==> src/rtl/fa_cell.sv <==
// fa_cell: 1-bit full adder, the repeating stage of the ripple-carry chain
module fa_cell (
  input  logic a,
  input  logic b,
  input  logic ci,
  output logic s,
  output logic co
);
  assign s  = a ^ b ^ ci;
  assign co = (a & b) | (ci & (a ^ b));
endmodule

==> src/rtl/add_rc.sv <==
// add_rc: N-bit ripple-carry adder with combinational and registered sum/carry outputs
module add_rc #(
  parameter int N = 4
) (
  input  logic         clock,
  input  logic         reset_,
  input  logic [N-1:0] x,
  input  logic [N-1:0] y,
  input  logic         c_in,
  output logic [N-1:0] s,
  output logic         c_out,
  output logic [N-1:0] s_r,
  output logic         c_out_r
);
  logic [N:0]   carry;
  logic [N-1:0] s_d, s_q;
  logic         c_d, c_q;
  assign carry[0] = c_in;
  for (genvar i = 0; i < N; i++) begin : g_bit
    fa_cell u_fa (
      .a  (x[i]),
      .b  (y[i]),
      .ci (carry[i]),
      .s  (s[i]),
      .co (carry[i+1])
    );
  end
  assign c_out   = carry[N];
  assign s_d     = s;
  assign c_d     = carry[N];
  assign s_r     = s_q;
  assign c_out_r = c_q;
  // capture the settled sum every edge; reset clears the copies immediately
  always_ff @(posedge clock or negedge reset_)
    if (!reset_) begin
      s_q <= '0;
      c_q <= 1'b0;
    end else begin
      s_q <= s_d;
      c_q <= c_d;
    end
endmodule

==> config.mk <==
export PLATFORM = asap7
export DESIGN_NAME = add_rc
export DESIGN_NICKNAME = d
export VERILOG_FILES = /design/src/rtl/fa_cell.sv /design/src/rtl/add_rc.sv
export SDC_FILE = /design/constraint.sdc
export NUM_CORES = 1
export LEC_CHECK = 0
export ABC_AREA = 1
export BUFFER_PORTS_ARGS = -buffer_cell BUFx2_ASAP7_75t_R
export CAP_MARGIN = 15
export CORE_AREA = 0.8 0.8 4.9 5.1
export CORNER = BC
export CTS_CLUSTER_SIZE = 8
export DETAILED_ROUTE_END_ITERATION = 12
export DIE_AREA = 0 0 5.7 5.9
export SYNTH_ARGS = -nofsm -noshare
export SYNTH_HDL_FRONTEND = slang
export SYNTH_SLANG_ARGS = --single-unit
==> constraint.sdc <==
# times in ps, capacitances in fF
create_clock -name clock -period 250 [get_ports clock]
set_input_delay 50 -clock clock [delete_from_list [all_inputs] [get_ports clock]]
set_output_delay 50 -clock clock [all_outputs]
set_load 10 [all_outputs]
==> results of run 1 <==
-- kinds of logic (layout without fill, tap and decap cells) --
kind of cell / after synthesis / count (layout) / synth area share [%]
buffers and inverters: 17 / 45 / 31.0
other: 1 / 5 / 1.09
adder cells (fa/ha/maj): 4 / 4 / 20.4
flip-flops: 5 / 5 / 47.4
-- per-stage QoR --
step / TNS [ps] / std cells / cell area [um^2] / worst slack, ps
after floorplan: -11.0 / 31 / 4.24 / -11.0
after detailed placement: -72.2 / 81 / 6.56 / -44.4
after CTS: -27.6 / 87 / 7.52 / -27.6
final: -25.5 / 89 / 7.73 / -25.5
after global placement: -67.6 / 81 / 6.56 / -41.8
after global routing: -38.3 / 89 / 7.73 / -33.0
-- placed cells by master, fill, tap and decap left out, drive strengths merged --
cell type,instances
INV,13
BUF,32
TIEHI,5
DFFASRHQN,5
FA,4
-- critical path: stages --
cell and delay [ps]:
BUFx12f 10, FAx1 22, INVx3 8, FAx1 22
INVx3 8, FAx1 22, INVx3 8, FAx1 36
BUFx3 18, INVx3 6, BUFx6f 15
-- layout make-up --
type                       count  area [um^2]  area share, %
multi-input combinational      4        0.816           10.6
tap                           30        0.875           11.3
tie                            5        0.219           2.83
sequential                     5         1.90           24.5
timing repair buffer          28         2.68           34.7
clock buffer                   4        0.292           3.77
inverter                      13        0.948           12.3
-- worst max path at each step --
| stage | to | slack [ps] | cells past startpoint |
|---|---|---|---|
| floorplan | s[3] | -11 | 9 |
| global placement | s[3] | -42 | 11 |
| detailed placement | s[3] | -44 | 11 |
| CTS | s[3] | -28 | 11 |
| global route | s[3] | -33 | 11 |
| finish | s[3] | -26 | 11 |
-- routing by layer --
metal | GRT usage (%) | up-vias
M1 | - | 113
M2 | 3.51 | 132
M3 | 5.82 | 23
M4 | 1.60 | 12
M5 | 3.81 | 0
M6 | 0 | 0
M7 | 0 | -
-- repair_timing --
| action | CTS | global route |
|---|---|---|
| gates resized for setup | 17 | 1 |
| setup buffers | 2 | 2 |
| pin swaps | 4 | 0 |
| cloned | 0 | 0 |
| endpoints found under the setup margin | 3 | 3 |
-- registers in the layout (all words and copies together) (netlist names) --
signal / count
s_r: 4
c_out_r: 1
-- power by group through the flow --
stage / Clock (uW) / Combinational (uW) / Sequential [uW]
finish: 32.7 / 89.9 / 36.5
global route: 34.5 / 92.6 / 36.8
CTS: 33.0 / 87.1 / 36.6
detailed placement: 0 / 78.3 / 37.0
global placement: 0 / 77.7 / 36.8
floorplan: 0 / 60.9 / 36.8
==> impl_metrics.json, run 1 <==
{
  "outcome": "complete, but fails checks",
  "violated_checks": "negative setup slack",
  "dominantRegCellSynth": "DFFASRHQNx1",
  "tritoncts": "built",
  "synth_sequential_area_ratio_pct": 47.4,
  "route.antenna.remaining_nets": 0,
  "synth.yosys.warnings": 1,
  "drive_above_1_share_pct": 76.3,
  "timing_worst_slew_pin_value_ps": 46.6,
  "ctsRootBufferMaster": "BUFx2",
  "asyncSetResetFlopFracSynth_pct": 100,
  "grt_first_pass_wirelength_um": 116,
  "num_antenna_cells": 0,
  "viasPerCell": 3.15,
  "worstHoldPathType": "primary input to asynchronous set/reset pin",
  "die_height_um": 5.90,
  "postLayoutCoreUtil_pct": 47.1,
  "worstSetupPathType": "primary input to primary output",
  "drv_cap": 0,
  "grt_overflow": 0,
  "ys_types": 5,
  "syn_inst": 27,
  "detail_route.drc_violations": 0,
  "via_count": 280,
  "m3WireLength_um": 29,
  "die_area_um2": 33.6,
  "synth_common_cells": "INVx3 (13), DFFASRHQNx1 (5), BUFx2 (4), FAx1 (4), TIEHIx1 (1)",
  "chipWidth_um": 5.70,
  "worstSetupStartpoint": "y[0]",
  "worstPathMaxFanout": 2,
  "endpoint_kind": "primary output",
  "layout_setup_ws_ps": -25.5,
  "nets": 75,
  "power.clock.fraction_pct": 20.5,
  "clock.fmax_mhz": 3630,
  "start_util_pct": 24.4,
  "power.sequential.fraction_pct": 23.0,
  "wl_m2_um": 16,
  "switching_share_pct": 44.5,
  "signal_arrival_time_at_the_worst_endpoint_ps": 226,
  "ctsLongestPathBuffers": 2,
  "wl_per_cell_um": 0.730,
  "total_wirelength_of_the_detailed_routed_design_um": 65,
  "timing.final.crit_period_ps": 276,
  "leakage_uw": 0.00399,
  "numCtsBuffers": 3,
  "pin_count": 21,
  "clkTransAtPathRegs_ps": 9,
  "power-per-cell-area_mw_per_mm2": 20600,
  "timing.max_slew.rel_slack_pct": 85.4,
  "yosysTopAreaCell": "DFFASRHQNx1",
  "clock_tree.htree_level_count": 1,
  "synthDominantCellAreaShare_pct": 47.4,
  "switching_power_uw": 70.8,
  "nFillCells": 104,
  "vdd_drop_max_uv": 4820,
  "syn_avg_cell_area_um2": 0.148,
  "cts_hold_buffers": 0,
  "dp_hpwl_um": 64.8,
  "std_cell_rows": 15,
  "power_frac_comb_pct": 56.5,
  "wl_m4_um": 8,
  "synthToLayoutAreaGrowth_pct": 93.4,
  "final.period_utilization_pct": 110,
  "grt_setup_unrepaired": "true",
  "report.final.setup_viol": 1,
  "detail_route.first_pass.iterations": 2,
  "yosysMostFrequentCell": "INVx3",
  "timing_hold_violations_final": 0,
  "grt_pass1_vias": 366,
  "worst_ep_required_time_ps": 200,
  "groute.usage.overall_pct": 2.92,
  "clock_sink_count": 5,
  "gp_congestion": 0.458,
  "startpoint_type": "primary input",
  "grt_start_max_net_pins": 6,
  "leading_post_synthesis_cells_by_cell_area": "DFFASRHQNx1 (47%), INVx3 (24%), FAx1 (20%)",
  "syn-cell-area_um2": 4.00,
  "routed.top_layer": "M5",
  "core_area_um2": 16.4,
  "port-buffer-count": 20,
  "timing_max_transition_violations_final": 0,
  "hold_slack_ps": 18.8,
  "cellInternalPower_uw": 88.3,
  "drt_first_iter_violations": 5,
  "post-layout-total-power_uw": 159,
  "synth-seq-cells": 5
}
Power figures use the tool's default switching activity.
==> run 2: changes to the inputs <==
--- a/config.mk
+++ b/config.mk
@@ -10,9 +10,11 @@
 export CAP_MARGIN = 15
 export CORE_AREA = 0.8 0.8 4.9 5.1
 export CORNER = BC
+export CTS_BUF_LIST = BUFx8_ASAP7_75t_R BUFx16f_ASAP7_75t_R
 export CTS_CLUSTER_SIZE = 8
 export DETAILED_ROUTE_END_ITERATION = 12
 export DIE_AREA = 0 0 5.7 5.9
+export RECOVER_POWER = 100
 export SYNTH_ARGS = -nofsm -noshare
 export SYNTH_HDL_FRONTEND = slang
 export SYNTH_SLANG_ARGS = --single-unit
==> run 2 against run 1 <==
- global-route usage is essentially flat
- maximum frequency is essentially flat
- clock power grew 110%
- via count increased by 1.1%
- first-iteration DRC count is 40% lower
- sequential power about the same
- sequential share of layout area is 0.72 points lower
- critical path depth stayed put
- the flow still finishes with violations (negative setup slack)
- total power is 22% higher
==> impl_metrics.json, run 2 (synthesis gave the netlist of run 1 again) <==
{
  "timing.final.crit_period_ps": 275,
  "detail_route.first_pass.iterations": 2,
  "detail_route.drc_violations": 0,
  "timing_max_transition_violations_final": 0,
  "worstHoldPathType": "primary input to asynchronous set/reset pin",
  "timing.max_slew.rel_slack_pct": 85.4,
  "grt_setup_unrepaired": "true",
  "crit_chain": "BUFx12f > FAx1 > INVx3 > FAx1 > INVx3 > FAx1 > INVx3 > FAx1 > BUFx3 > INVx3 > BUFx6f",
  "timing.critical_path.slowest_stage_cell": "FAx1",
  "timing_hold_violations_final": 0,
  "placed_cells_incl_taps": 81,
  "die_height_um": 5.90,
  "wl_per_cell_um": 0.742,
  "startpoint_type": "primary input",
  "chipWidth_um": 5.70,
  "die_area_um2": 33.6,
  "largest_register_ff_count": 4,
  "critical_path.max_stage_delay_ps": 36,
  "power-per-cell-area_mw_per_mm2": 24400,
  "drt_first_iter_violations": 3,
  "total_wirelength_of_the_detailed_routed_design_um": 66,
  "ctsRootBufferMaster": "BUFx8",
  "grt_pass1_vias": 372,
  "via_count": 283,
  "final.period_utilization_pct": 110,
  "gp_congestion": 0.458,
  "setup_slack_after_placement_ps": -44.4,
  "vdd_drop_max_uv": 5950,
  "port-buffer-count": 20,
  "outcome": "complete, but fails checks",
  "viasPerCell": 3.18,
  "nets": 75,
  "core_area_um2": 16.4,
  "clkTransAtPathRegs_ps": 7,
  "drv_cap": 0,
  "route.antenna.remaining_nets": 0,
  "clock_sink_count": 5,
  "final_cell_mix": "BUFx2 (15), INVx3 (12), BUFx3 (7), DFFASRHQNx1 (5), TIEHIx1 (5)",
  "timing_worst_slew_pin_value_ps": 46.6,
  "grt_first_pass_wirelength_um": 119,
  "synthToLayoutAreaGrowth_pct": 99.3,
  "dp_hpwl_um": 64.8,
  "finish.cell_count_without_fillers": 89,
  "endpoint_kind": "primary output",
  "drive_above_1_share_pct": 72.9,
  "clock_tree.htree_level_count": 1,
  "std_cell_rows": 15,
  "path_delay_family": "adder cells",
  "pin_count": 21,
  "start_util_pct": 24.4,
  "numCtsBuffers": 3,
  "grt_overflow": 0,
  "finalSetupTns_ps": -25.5,
  "grt_start_max_net_pins": 6,
  "ctsLongestPathBuffers": 2,
  "worstSetupPathType": "primary input to primary output",
  "clock.fmax_mhz": 3630,
  "num_antenna_cells": 0,
  "layout_setup_ws_ps": -25.5,
  "signal_arrival_time_at_the_worst_endpoint_ps": 225,
  "report.final.setup_viol": 1,
  "nFillCells": 100,
  "tritoncts": "built",
  "cts_hold_buffers": 0,
  "worstPathMaxFanout": 2,
  "leakage_uw": 0.00424,
  "violated_checks": "negative setup slack",
  "worst_ep_required_time_ps": 200,
  "groute.usage.overall_pct": 2.94,
  "post-layout-total-power_uw": 194,
  "critical_path.n_buffers_inverters": 7,
  "hold_slack_ps": 14.9,
  "mostFrequentLayoutCell": "BUFx2"
}
[run 2: final cells by class]
| type | instances | area, um^2 | share of cell area, % |
|---|---|---|---|
| Timing Repair Buffer | 28 | 2.67 | 33.5 |
| Clock inverter | 1 | 0.0437 | 0.549 |
| Clock buffer | 3 | 0.525 | 6.59 |
| Inverter | 13 | 0.919 | 11.5 |
| Tap cell | 30 | 0.875 | 11.0 |
| Tie cell | 5 | 0.219 | 2.75 |
| Multi-Input combinational cell | 4 | 0.816 | 10.3 |
| Sequential cell | 5 | 1.90 | 23.8 |
[run 2: worst paths after layout]
check                        from      to  cells past startpoint
max                          y[0]    s[3]                     11
min                        reset_  s_r[3]                      1
max in group asynchronous  reset_  s_r[0]                      1
min in group clock           x[0]  s_r[0]                      3
[run 2: power by group]
group          internal, uW  total (uW)  switching [uW]
sequential             32.7        36.6            3.90
clock                  54.8        68.5            13.7
combinational          34.2        88.9            54.6
total                   122         194            72.3
[run 2: through the flow]
stage / util (%) / area (um^2)
2_1_floorplan: - / 4.24
3_3_place_gp: 40.0 / 6.56
3_5_place_dp: 40.0 / 6.56
4_1_cts: 47.6 / 7.80
5_1_grt: 48.5 / 7.96
6_report: 48.5 / 7.96
[run 2: timing repair]
item / 4_1_cts / 5_1_grt
pin swaps: 4 / 0
cloned: 0 / 0
resized for setup: 17 / 1
endpoints found under the setup margin: 3 / 3
setup buffers: 2 / 2
[run 2: layer usage]
metal	track usage, %	vias up	wire length [um]
M7	0	-	0
M6	0	0	0
M5	3.81	0	10
M4	1.23	10	7
M3	6.02	21	32
M2	3.73	139	16
M1	-	113	-
